<file path="config.mk">
export PLATFORM = asap7
export DESIGN_NAME = nco_lut_loader
export DESIGN_NICKNAME = d
export VERILOG_FILES = /design/src/rtl/nco_lut_loader.sv
export SDC_FILE = /design/constraint.sdc
export NUM_CORES = 1
export LEC_CHECK = 0
export BUFFER_PORTS_ARGS = -buffer_cell BUFx2_ASAP7_75t_R
export CAP_MARGIN = 40
export CORE_ASPECT_RATIO = 1.1
export CORE_MARGIN = 1
export CORE_UTILIZATION = 25
export CORNER = TC
export CTS_CLUSTER_DIAMETER = 8
export CTS_CLUSTER_SIZE = 20
export DETAILED_ROUTE_END_ITERATION = 8
export HOLD_SLACK_MARGIN = 3.0
export PLACE_DENSITY = 0.47
export RECOVER_POWER = 100
export SLEW_MARGIN = 15
export SYNTH_ARGS = -nofsm -noshare
export SYNTH_HDL_FRONTEND = slang
export SYNTH_SLANG_ARGS = --single-unit
</file>
<file path="constraint.sdc">
# times in ps, capacitances in fF
create_clock -name clk -period 275 [get_ports clk]
set_clock_uncertainty 15 [all_clocks]
set_input_delay 27.5 -clock clk [delete_from_list [all_inputs] [get_ports clk]]
set_output_delay 27.5 -clock clk [all_outputs]
set_load 1 [all_outputs]
</file>
<file path="src/rtl/nco_lut_loader.sv">
// Double-buffered NCO LUT loader: streams a full table into the inactive bank, then swaps banks.
// Optional trailing checksum word gated by the NCO_LUT_CHECKSUM_EN macro.
module nco_lut_loader #(
  parameter int ADDR_WIDTH = 10,
  parameter int DATA_WIDTH = 12
) (
  input  logic                  clk,
  input  logic                  rst_n,
  input  logic                  load_start,
  input  logic                  load_abort,
  input  logic [15:0]           s_data,
  input  logic                  s_valid,
  output logic                  s_ready,
  output logic                  lut_we,
  output logic [ADDR_WIDTH:0]   lut_waddr,
  output logic [DATA_WIDTH-1:0] lut_wdata,
  output logic                  active_bank,
  output logic                  busy,
  output logic                  load_done,
  output logic                  load_err
);

`ifdef NCO_LUT_CHECKSUM_EN
  typedef enum logic [1:0] {ST_IDLE = 2'd0, ST_LOAD = 2'd1, ST_COMMIT = 2'd2, ST_CHECK = 2'd3} state_t;
`else
  typedef enum logic [1:0] {ST_IDLE = 2'd0, ST_LOAD = 2'd1, ST_COMMIT = 2'd2} state_t;
`endif

  state_t                r_state;
  state_t                w_next;
  logic [ADDR_WIDTH-1:0] r_cnt;
  logic                  r_we;
  logic [ADDR_WIDTH:0]   r_waddr;
  logic [DATA_WIDTH-1:0] r_wdata;
  logic                  r_bank;
  logic                  r_done;
  logic                  r_err;
  logic                  w_ready;
  logic                  w_beat;
  logic                  w_last;
`ifdef NCO_LUT_CHECKSUM_EN
  logic [15:0]           r_sum;
  logic                  w_ck_bad;
`endif

  generate
    if (DATA_WIDTH < 16) begin : g_hi_bits
      logic w_unused_hi;
      assign w_unused_hi = ^s_data[15:DATA_WIDTH];
    end
  endgenerate

  assign w_beat = s_valid && w_ready;
  assign w_last = (r_cnt == '1);
`ifdef NCO_LUT_CHECKSUM_EN
  assign w_ck_bad = (s_data != r_sum);
`endif

  // Abort has priority over an offered beat, so it also masks s_ready.
  always_comb begin
    w_ready = 1'b0;
    if (r_state == ST_LOAD)
      w_ready = !load_abort;
`ifdef NCO_LUT_CHECKSUM_EN
    if (r_state == ST_CHECK)
      w_ready = !load_abort;
`endif
  end

  always_comb begin
    w_next = r_state;
    case (r_state)
      ST_IDLE: if (load_start) w_next = ST_LOAD;
      ST_LOAD: begin
        if (load_abort)
          w_next = ST_IDLE;
        else if (w_beat && w_last)
`ifdef NCO_LUT_CHECKSUM_EN
          w_next = ST_CHECK;
`else
          w_next = ST_COMMIT;
`endif
      end
`ifdef NCO_LUT_CHECKSUM_EN
      ST_CHECK: begin
        if (load_abort)
          w_next = ST_IDLE;
        else if (w_beat)
          w_next = w_ck_bad ? ST_IDLE : ST_COMMIT;
      end
`endif
      ST_COMMIT: w_next = ST_IDLE;
      default:   w_next = ST_IDLE;
    endcase
  end

  always_ff @(posedge clk or negedge rst_n) begin
    if (!rst_n) begin
      r_state <= ST_IDLE;
      r_cnt   <= '0;
      r_we    <= 1'b0;
      r_waddr <= '0;
      r_wdata <= '0;
      r_bank  <= 1'b0;
      r_done  <= 1'b0;
      r_err   <= 1'b0;
`ifdef NCO_LUT_CHECKSUM_EN
      r_sum   <= '0;
`endif
    end else begin
      r_state <= w_next;
      r_we    <= 1'b0;
      r_done  <= 1'b0;
      case (r_state)
        ST_IDLE: begin
          if (load_start) begin
            r_cnt <= '0;
            r_err <= 1'b0;
`ifdef NCO_LUT_CHECKSUM_EN
            r_sum <= '0;
`endif
          end
        end
        ST_LOAD: begin
          if (load_abort) begin
            r_err <= 1'b1;
          end else if (w_beat) begin
            r_we    <= 1'b1;
            r_waddr <= {~r_bank, r_cnt};
            r_wdata <= s_data[DATA_WIDTH-1:0];
            r_cnt   <= r_cnt + 1'b1;
`ifdef NCO_LUT_CHECKSUM_EN
            r_sum   <= r_sum + s_data;
`endif
          end
        end
`ifdef NCO_LUT_CHECKSUM_EN
        ST_CHECK: begin
          if (load_abort || (w_beat && w_ck_bad))
            r_err <= 1'b1;
        end
`endif
        // Bank flips on the edge after the last write was issued.
        ST_COMMIT: begin
          r_bank <= ~r_bank;
          r_done <= 1'b1;
        end
        default: ;
      endcase
    end
  end

  assign s_ready     = w_ready;
  assign lut_we      = r_we;
  assign lut_waddr   = r_waddr;
  assign lut_wdata   = r_wdata;
  assign active_bank = r_bank;
  assign busy        = (r_state != ST_IDLE);
  assign load_done   = r_done;
  assign load_err    = r_err;

endmodule

</file>
# Yosys cells after proc, flatten, opt, wreduce, memory -nomap -nowiden
# Cells that the tools add are included.
[word_totals] register_bits=39
[classes] n_addsub=1 muxes=16 n_eq_ne=8 n_reduce_logical=10 n_bitwise=2
[ops] cell="two-way mux 10 bit" n=3
[ops] cell="one-hot mux 10 bit (2 select lines)" n=1
[ops] cell="adder 10 x 1 -> 10 bit, second input constant" n=1
[ops] cell="== test 10 bit, second input constant" n=1
[ops] cell="!= test 2 bit, second input constant" n=4
[ops] cell="two-way mux 1 bit" n=7
[ops] cell="two-way mux 2 bit" n=3
[ops] cell="AND reduction 3 bit" n=2
[ops] cell="one-hot mux 2 bit (2 select lines)" n=1
[ops] cell="AND reduction 4 bit" n=1
[ops] cell="nonzero test 2 bit" n=2
[ops] cell="!= test 3 x 2 -> 1 bit, second input constant" n=1
[ops] cell="== test 2 x 1 -> 1 bit, second input constant" n=1
[ops] cell="== test 2 bit, second input constant" n=1
[ops] cell="logical AND 1 bit" n=2
[ops] cell="logical NOT 2 bit" n=1
[ops] cell="NOT 1 bit" n=2
[ops] cell="one-hot mux 1 bit (2 select lines)" n=1
[ops] cell="AND reduction 2 bit" n=1
[ops] cell="logical NOT 1 bit" n=1

# Longest topological paths before layout
# Gate-level depths: netlist of the first run.
[depth] depth_word=7 mapped_depth=7

# Worst setup path after synthesis of the first run
# OpenSTA, ideal clock, no wires.
[synth_path] kind="register to register" startpoint="reg r_cnt[1]" endpoint="reg r_cnt[7]" required_ps=239.3 setup_slack_ps=-5.8 period_less_slack_ps=280.8 path_stages_with_launch=6 setup_time_ps=20.7 t_arrival_ps=245.1 path_cell_list="DFFASRHQNx1 OR5x1 BUFx3 OR4x2 OAI21x1 AND3x2"
[synth_between] elab_chain_len=4
[synth_rtl] item="start, declared" line_no="31" source="logic [ADDR_WIDTH-1:0] r_cnt;"
[synth_rtl] item="start signal, assigned" line_no="131" source="r_cnt <= r_cnt + 1'b1;"
[synth_rtl] item="adder 10 x 1 -> 10 bit" line_no="131"
[synth_rtl] item="two-way mux 10 bit" line_no="127" source="end else if (w_beat) begin"
[synth_rtl] item="two-way mux 10 bit" line_no="125" source="if (load_abort) begin"
[synth_rtl] item="one-hot mux 10 bit (2 select lines)" line_no="114" source="case (r_state)"
# Every way passes these cells. The select of a mux whose other input is x is not followed.
# A chain may end at the register's enable or synchronous reset.

# Worst setup path after layout of the first run
[layout_path] startpoint="reg r_cnt[4]" endpoint="reg r_cnt[7]"
# The elaborated chain is that of the path after synthesis.

==> results_dict.tcl, run 1 <==
set metrics [dict create \
    run_status "finished clean" \
    crit_path_start "r_cnt[4]$_DFFE_PN0P_" \
    drive_gt1_share_pct 44.1 \
    floorplan.die_area_um2 153 \
    totalWireLength_um 502 \
    vias_per_cell 4.96 \
    track_usage_pct 4.31 \
    cp-end-kind "register" \
    dr_total_vias 1860 \
    synth.area.top_cells "DFFASRHQNx1 55%, AND2x2 5.2%, INVx1 5.0%, OA21x2 4.5%, AO21x1 4.2%" \
    setup_viol 0 \
    cts_tree "built" \
    worstSkewPairLatency_ps 57 \
    cell_area_synth_um2 26.9 \
    report.power.total_mw 0.421 \
    buffers_added_on_ports 45 \
    synth_largest_area_cell "DFFASRHQNx1" \
    worst-slew-pin-transition_ps 172 \
    count_of_state_elements_after_synthesis 39 \
    cts_max_path_buffers 2 \
    synth_flop_cell "DFFASRHQNx1" \
    insertedDiodeCount 0 \
    num-fill-cells 562 \
    final_max_slew_viol_count 0 \
    routedWlPerCell_um 1.34 \
    drc_violation_count_after_routing 0 \
    powerDensity_nw_per_um2 11400 \
    vdd_drop_max_mv 2.94 \
    fmax_ghz 3.85 \
    synthesis.area_per_instance_um2 0.151 \
    power_leakage_nw 25.9 \
    cp_slowest_cell "DFFASRHQNx1" \
    worstPathRequired_ps 299 \
    hold_class "in2reg" \
    dr.pass1.iters 3 \
    post-cts-setup-buffer-count 0 \
    r2r_setup_slack_ps 16 \
    numCtsBuffers 5 \
    layout_min_cycle_time_ps 259 \
    design_area_um2 36.9 \
    critical_path_peak_fanout 4 \
    chipHeight_um 12.9 \
    synthArstFlopShare_pct 100 \
    design.core.area_um2 106 \
    cp_cell_sequence "OR5x1 -> OR4x2 -> OAI21x1 -> AND3x2" \
    ys_warn_count 1 \
    worst_relative_slew_slack_pct 46.2 \
    globalRoute.totalOverflow 0 \
    worst_r2r_endpoint "r_cnt[7]$_DFFE_PN0P_" \
    worstSetupPathType "reg2reg" \
    area.growth.synth_to_final_pct 36.9 \
    max_cap_violations 0 \
    post-synth-top-area-fraction_pct 54.9 \
    placementRows 40 \
    final_hold_vios 0 \
    ant_nets 0 \
    grt_first_pass_wirelength_um 824 \
    r2r.worst_path.cells 4 \
    finalWeightedCongestion 0.513 \
    path_clk_slew_ps 24 \
    crit_path_end "r_cnt[7]$_DFFE_PN0P_" \
    via_count_of_the_first_global_routing_pass 1783 \
    start_kind "register" \
    timing.critical_path.slowest_cell_delay_ps 65 \
    crit_arrival_ps 284 \
    num_io_pins 50 \
    fin_hold_ws_ps 6.12 \
    hpwl_um 371 \
    drt_iter0_drc 26 \
    grt_start_max_net_pins 40 \
    synth.lib_cells_used.distinct 31 \
    cts-htree-levels 2 \
    numClockSinks 39 \
    synth.yosys.seq_area_share_pct 54.9 \
    cts.root.buffer_cell "BUFx4" \
    rsz0062_at_grt "false" \
    finish.utilization_pct 34.8 \
    floorplan.initialDensity_pct 25.4 \
    die_width_um 11.9 \
    fin_nets 315 \
    syn_inst 179 \
    finalCritPeriodShare_pct 94.4 \
    timing.setup.tns_ps 0 \
    placement.cell_area_um2 34.8 \
    rr_startpoint "r_cnt[4]$_DFFE_PN0P_" \
]
==> cell usage after synthesis, types with 3 or more instances <==
library cell	n
AO21x1	13
OAI21x1	5
AND2x2	16
BUFx2	3
AND3x1	3
INVx1	31
OR4x1	3
AOI21x1	4
NOR2x1	3
OR2x2	6
NAND2x1	12
DFFASRHQNx1	39
BUFx3	3
OR3x1	5
OA21x2	12
==> how the worst min path moves through the flow <==
stage	startpoint	to	slack [ps]	cells past startpoint
final	s_data[8]	lut_wdata[8]$_DFFE_PN0P_	6	4
after global routing	s_data[6]	lut_wdata[6]$_DFFE_PN0P_	3	4
after CTS	rst_n	lut_wdata[9]$_DFFE_PN0P_	4	2
after detailed placement	load_abort	load_err$_DFFE_PN0P_	43	3
after global placement	load_abort	load_err$_DFFE_PN0P_	43	3
after floorplan	rst_n	active_bank$_DFFE_PN0P_	-9	0
==> registers in the layout, indices dropped and copies added (netlist names) <==
register,cells
lut_wdata,12
lut_waddr,11
r_cnt,10
r_state,2
active_bank,1
load_done,1
load_err,1
lut_we,1
==> power breakdown <==
group	internal, mW	switching [mW]
registers	0.175	0.0118
clock network	0.0395	0.0562
logic	0.0726	0.0656
total	0.287	0.134
==> logic make-up after synthesis <==
logic type	count (synthesis)	synth area share [%]
and+or+nand+nor	56	19.5
buffers and inverters	41	8.60
AOI/OAI and AO/OA	39	15.0
DFF	39	54.9
xor gates and xnor gates	3	1.84
other	1	0.162
==> metrics by stage <==
step / instances / worst slack (ps)
2_1_floorplan: 217 / -3.34
3_3_place_gp: 348 / 20.1
3_5_place_dp: 348 / 18.4
4_1_cts: 374 / 16.4
5_1_grt: 375 / 7.56
6_report: 375 / 15.5
==> critical path, delay by kind of cell, from the launching register on <==
kind / cells / cell delay [ps]
AND/OR/NAND/NOR: 3 / 146
flip-flops: 1 / 65
AO/OA/AOI/OAI: 1 / 15
==> layer usage <==
metal	track usage [%]	vias up	wire length, µm
M7	0	-	0
M5	1.90	0	27
M6	0	0	0
M2	9.80	996	205
M4	1.57	36	30
M1	-	752	-
M3	8.03	76	239
==> final cells by class <==
| cell class | instances | area, µm² | area share (%) |
|---|---|---|---|
| inverters | 32 | 1.43 | 3.87 |
| clock buffers | 6 | 0.583 | 1.58 |
| flip-flops and latches | 39 | 14.8 | 40.1 |
| well taps | 80 | 2.33 | 6.32 |
| clock inverters | 2 | 0.146 | 0.395 |
| multi-input cells | 98 | 9.80 | 26.6 |
| repair buffers | 79 | 6.11 | 16.6 |
| tie cells | 39 | 1.71 | 4.62 |
==> cell usage in the layout (no fill, tap or decap) <==
| cell | instances |
|---|---|
| AND4x1 | 1 |
| INVx1 | 31 |
| XNOR2x1 | 1 |
| BUFx6f | 3 |
| NAND2x1 | 12 |
| OR2x2 | 6 |
| INVx3 | 3 |
| AND2x2 | 16 |
| AOI22x1 | 2 |
| OR5x1 | 1 |
| BUFx2 | 68 |
| NAND3x1 | 1 |
| BUFx3 | 9 |
| DFFASRHQNx1 | 39 |
| AOI21x1 | 4 |
| AO21x2 | 1 |
| OA21x2 | 12 |
| TIEHIx1 | 39 |
| BUFx4 | 5 |
| OR4x1 | 3 |
| NOR3x1 | 2 |
| AO21x1 | 13 |
| OR3x2 | 1 |
| OAI21x1 | 5 |
| AND3x2 | 1 |
| OR3x1 | 5 |
| XNOR2x2 | 2 |
| OA211x2 | 2 |
| NOR2x1 | 3 |
| AND3x1 | 3 |
| OR4x2 | 1 |
==> repair_timing <==
action | 4_1_cts | 5_1_grt
hold buffers | 18 | 1
resized for setup | 0 | 0
endpoints found under the setup margin | 0 | 0
hold endpoints to repair | 54 | 1
(Power assumes the default switching activity.)
==> run 2: changes to the inputs <==
--- a/config.mk
+++ b/config.mk
@@ -15,7 +15,7 @@
 export CTS_CLUSTER_SIZE = 20
 export DETAILED_ROUTE_END_ITERATION = 8
 export HOLD_SLACK_MARGIN = 3.0
-export PLACE_DENSITY = 0.47
+export PLACE_DENSITY = 0.46
 export RECOVER_POWER = 100
 export SLEW_MARGIN = 15
 export SYNTH_ARGS = -nofsm -noshare
==> constraint.sdc (replaced) <==
# times in ps, capacitances in fF
create_clock -name clk -period 259 [get_ports clk]
set_clock_uncertainty 15 [all_clocks]
set_input_delay 25.9 -clock clk [delete_from_list [all_inputs] [get_ports clk]]
set_output_delay 25.9 -clock clk [all_outputs]
set_load 1 [all_outputs]
==> results_dict.tcl, run 2 (synthesis gave the netlist of run 1 again) <==
set metrics [dict create \
    run_status "finished clean" \
    cp_cell_sequence "OR5x1 -> OR4x2 -> OAI21x1 -> AND3x2" \
    layout_common_cells "80 x BUFx2, 39 x DFFASRHQNx1, 39 x TIEHIx1" \
    power_leakage_nw 28.6 \
    cts.root.buffer_cell "BUFx4" \
    area.growth.synth_to_final_pct 43.6 \
    worstPathRequired_ps 284 \
    setup_viol 0 \
    layout_min_cycle_time_ps 257 \
    design.core.area_um2 106 \
    powerDensity_nw_per_um2 12200 \
    ant_nets 0 \
    hold_class "in2reg" \
    path_clk_slew_ps 24 \
    fmax_ghz 3.89 \
    track_usage_pct 4.56 \
    drc_violation_count_after_routing 0 \
    buffers_added_on_ports 45 \
    cts-htree-levels 2 \
    post-cts-setup-buffer-count 0 \
    via_count_of_the_first_global_routing_pass 1926 \
    drt_iter0_drc 41 \
    critical_path_peak_fanout 4 \
    globalRoute.totalOverflow 0 \
    fin_nets 330 \
    die_width_um 11.9 \
    final_hold_vios 0 \
    worstSkewPairLatency_ps 56 \
    pre_cts_slack_ps 3.41 \
    cp_slowest_cell "DFFASRHQNx1" \
    routedWlPerCell_um 1.35 \
    final_common_cell "BUFx2" \
    chipHeight_um 12.9 \
    numClockSinks 39 \
    worst-slew-pin-transition_ps 148 \
    grt_start_max_net_pins 34 \
    cts_tree "built" \
    finalCritPeriodShare_pct 99.3 \
    cts_max_path_buffers 2 \
    crit_arrival_ps 282 \
    worst_relative_slew_slack_pct 53.6 \
    grt_first_pass_wirelength_um 869 \
    placementRows 40 \
    cp-end-kind "register" \
    floorplan.die_area_um2 153 \
    insertedDiodeCount 0 \
    numCtsBuffers 5 \
    start_kind "register" \
    largest_reg_flops 12 \
    totalWireLength_um 525 \
    dr_total_vias 1939 \
    dr.pass1.iters 3 \
    timing.critical_path.slowest_cell_delay_ps 64 \
    finalWeightedCongestion 0.517 \
    rsz0062_at_grt "true" \
    final_max_slew_viol_count 0 \
    worstSetupPathType "reg2reg" \
    floorplan.initialDensity_pct 25.4 \
    num_io_pins 50 \
    layout_setup_ws_ps 1.76 \
    drive_gt1_share_pct 46.8 \
    hpwl_um 376 \
    vdd_drop_max_mv 3.82 \
    fin_hold_ws_ps 6.89 \
    finish.utilization_pct 36.5 \
    vias_per_cell 4.97 \
    max_cap_violations 0 \
]
## run 2: cell types whose count changed in the layout (fill, tap and decap cells not counted)
cell	delta
AND2x4	+8
AND2x2	-8
BUFx2	+12
BUFx3	+2
BUFx8	+2
INVx3	-2
INVx4	+1
## run 2: critical path, delay by kind of cell, from the launching register on
family	cells	cell delay (ps)
and+or+nand+nor	3	145
AOI/OAI and AO/OA	1	15
DFF	1	64
## run 2: final cells by class
type	count	area, µm²
Clock buffer	7	0.860
Clock inverter	1	0.0875
Fill cell	557	67.4
Inverter	32	1.43
Multi-Input combinational cell	98	10.3
Sequential cell	39	14.8
Tap cell	80	2.33
Tie cell	39	1.71
Timing Repair Buffer	94	7.23
## run 2: repair_timing
action                     CTS  global route
resized for setup            0             0
setup endpoints to repair    0             3
hold endpoints to repair    55             2
hold buffers                29             2
## run 2: stage by stage
step	setup TNS (ps)	std cells	cell area (µm²)	power, mW
after floorplan	-94.8	217	29.2	0.292
after global placement	0	351	35.6	0.350
after detailed placement	0	351	35.6	0.350
after CTS	0	388	38.7	0.481
after global routing	-18.5	390	38.7	0.496
final	0	390	38.7	0.474
## run 2: routing by layer
| metal | global-route usage, % | wire [µm] | share of wire (%) | vias up |
|---|---|---|---|---|
| M1 | - | - | - | 783 |
| M2 | 9.56 | 214 | 41 | 1064 |
| M3 | 8.98 | 256 | 49 | 62 |
| M4 | 2.00 | 32 | 6.1 | 30 |
| M5 | 1.90 | 22 | 4.2 | 0 |
| M6 | 0 | 0 | 0 | 0 |
| M7 | 0 | 0 | 0 | - |
## run 2: power breakdown
part	internal, mW	switching [mW]	total, mW
combinational	0.0807	0.0713	0.152
sequential	0.186	0.0129	0.199
clock	0.0625	0.0602	0.123
## run 2: path summary, 6_finish.rpt
check                                          from                        end  slack (ps)  depth (start not counted)
max                            r_cnt[4]$_DFFE_PN0P_       r_cnt[7]$_DFFE_PN0P_           2                          4
min reg2reg                lut_waddr[0]$_DFFE_PN0P_   lut_waddr[0]$_DFFE_PN0P_          42                          1
max reg2reg                    r_cnt[4]$_DFFE_PN0P_       r_cnt[7]$_DFFE_PN0P_           2                          4
min in group asynchronous                     rst_n   lut_waddr[4]$_DFFE_PN0P_           9                          3
min                                      s_data[10]  lut_wdata[10]$_DFFE_PN0P_           7                          4
max in group asynchronous                     rst_n   lut_wdata[5]$_DFFE_PN0P_         134                          4
==> run 3: changes to the inputs <==
--- a/config.mk
+++ b/config.mk
@@ -9,13 +9,13 @@
 export CAP_MARGIN = 40
 export CORE_ASPECT_RATIO = 1.1
 export CORE_MARGIN = 1
-export CORE_UTILIZATION = 25
+export CORE_UTILIZATION = 45
 export CORNER = TC
 export CTS_CLUSTER_DIAMETER = 8
 export CTS_CLUSTER_SIZE = 20
 export DETAILED_ROUTE_END_ITERATION = 8
 export HOLD_SLACK_MARGIN = 3.0
-export PLACE_DENSITY = 0.46
+export PLACE_DENSITY = 0.71
 export RECOVER_POWER = 100
 export SLEW_MARGIN = 15
 export SYNTH_ARGS = -nofsm -noshare
==> results_dict.tcl, run 3 (synthesis gave the netlist of run 1 again) <==
set metrics [dict create \
    drt_iter0_drc 43 \
    run_status "finished clean" \
    num_io_pins 50 \
    area.growth.synth_to_final_pct 38.6 \
    crit_arrival_ps 279 \
    totalWireLength_um 493 \
    largest_reg_flops 12 \
    worstSkewPairLatency_ps 52 \
    numClockSinks 39 \
    setup_viol 0 \
    worstSetupPathType "reg2reg" \
    cts_tree "built" \
    finalCritPeriodShare_pct 99.8 \
    rr_startpoint "r_cnt[1]$_DFFE_PN0P_" \
    routedWlPerCell_um 1.36 \
    finish.utilization_pct 64.9 \
    chipHeight_um 10.1 \
    fmax_ghz 3.87 \
    grt_first_pass_wirelength_um 837 \
    floorplan.initialDensity_pct 46.9 \
    cts_max_path_buffers 2 \
    grt_start_max_net_pins 32 \
    powerDensity_nw_per_um2 12000 \
    finalWeightedCongestion 0.526 \
    crit_path_start "r_cnt[1]$_DFFE_PN0P_" \
    drc_violation_count_after_routing 0 \
    layout_common_cells "81 x BUFx2, 39 x DFFASRHQNx1, 39 x TIEHIx1" \
    fin_hold_ws_ps 4.82 \
    layout_min_cycle_time_ps 258 \
    worst-slew-pin-transition_ps 135 \
    final-seq-area_um2 14.8 \
    buffers_added_on_ports 45 \
    placementRows 29 \
    post-place-cells 327 \
    fin_nets 324 \
    routed-wl-m3_um 243 \
    num-fill-cells 316 \
    hpwl_um 347 \
    insertedDiodeCount 0 \
    drive_gt1_share_pct 45.7 \
    cts-htree-levels 2 \
    worstPathRequired_ps 280 \
    dr.pass1.iters 4 \
    hold_class "in2async" \
    die_width_um 9.38 \
    m4WireLength_um 43 \
    multi_input_comb_area_um2 10.2 \
    cts.root.buffer_cell "BUFx2" \
    dr_total_vias 1940 \
    track_usage_pct 7.01 \
    layoutNonFillerInstCount 362 \
    ant_nets 0 \
    floorplan.die_area_um2 94.8 \
    vdd_drop_max_mv 2.40 \
    rsz0062_at_grt "true" \
    worst_relative_slew_slack_pct 57.7 \
    final_common_cell "BUFx2" \
    start_kind "register" \
    report.power.total_mw 0.448 \
    power_leakage_nw 27.7 \
    design.core.area_um2 57.5 \
    cp-end-kind "register" \
    critical_path_peak_fanout 4 \
    numCtsBuffers 5 \
    via_count_of_the_first_global_routing_pass 1855 \
    max_cap_violations 0 \
    path_clk_slew_ps 34 \
    drt-m2-wl_um 174 \
    final_max_slew_viol_count 0 \
    globalRoute.totalOverflow 0 \
    final_hold_vios 0 \
    vias_per_cell 5.36 \
]
run 3: cell type report:
class | instances | area share [%]
clock buffers | 8 | 1.91
inverters | 32 | 3.87
multi-input cells | 98 | 27.3
flip-flops and latches | 39 | 39.6
well taps | 58 | 4.53
tie cells | 39 | 4.57
repair buffers | 88 | 18.2
run 3: critical path, cell delays in order, from the launching register on:
cell and delay (ps):
DFFASRHQNx1 66, OR5x1 59, OR4x2 57, OAI21x1 15, AND3x2 29
run 3: metal layers:
metal | vias up | track usage, % | share of wire (%)
M5 | 0 | 2.76 | 6.5
M2 | 1032 | 14.3 | 35
M3 | 101 | 14.5 | 49
M6 | 0 | 0 | 0
M4 | 37 | 2.73 | 8.7
M7 | - | 0 | 0
M1 | 770 | - | -
run 3: metrics by stage:
stage               setup slack, ps  setup TNS (ps)  area, µm²
floorplan                     -19.3           -94.8       29.2
global placement              -2.16           -3.57       34.8
detailed placement            -5.61           -9.59       34.8
CTS                          0.0523               0       37.4
global route                  -4.44           -12.5       37.3
finish                        0.622               0       37.3
run 3: where the power goes:
group          total (mW)  internal (mW)  switching [mW]
combinational       0.150         0.0794          0.0710
sequential          0.198          0.185          0.0129
clock              0.0990         0.0433          0.0557
total               0.448          0.308           0.140
run 3: repair_timing:
| item | in CTS | in global routing |
|---|---|---|
| hold buffers | 25 | 1 |
| hold endpoints to repair | 57 | 1 |
| pin swaps | 1 | 0 |
| setup buffers | 1 | 0 |
| endpoints found under the setup margin | 4 | 4 |
| gates resized for setup | 0 | 1 |
run 3: worst paths after layout:
kind / end / slack, ps / depth (start not counted)
worst max-delay path: r_cnt[7]$_DFFE_PN0P_ / 0.6 / 4
worst min-delay path: r_cnt[5]$_DFFE_PN0P_ / 5 / 3
worst max register to register: r_cnt[7]$_DFFE_PN0P_ / 0.6 / 4
worst min register to register: lut_waddr[0]$_DFFE_PN0P_ / 41 / 1
max in group asynchronous: lut_wdata[0]$_DFFE_PN0P_ / 137 / 4
min in group clk: lut_wdata[9]$_DFFE_PN0P_ / 5 / 4
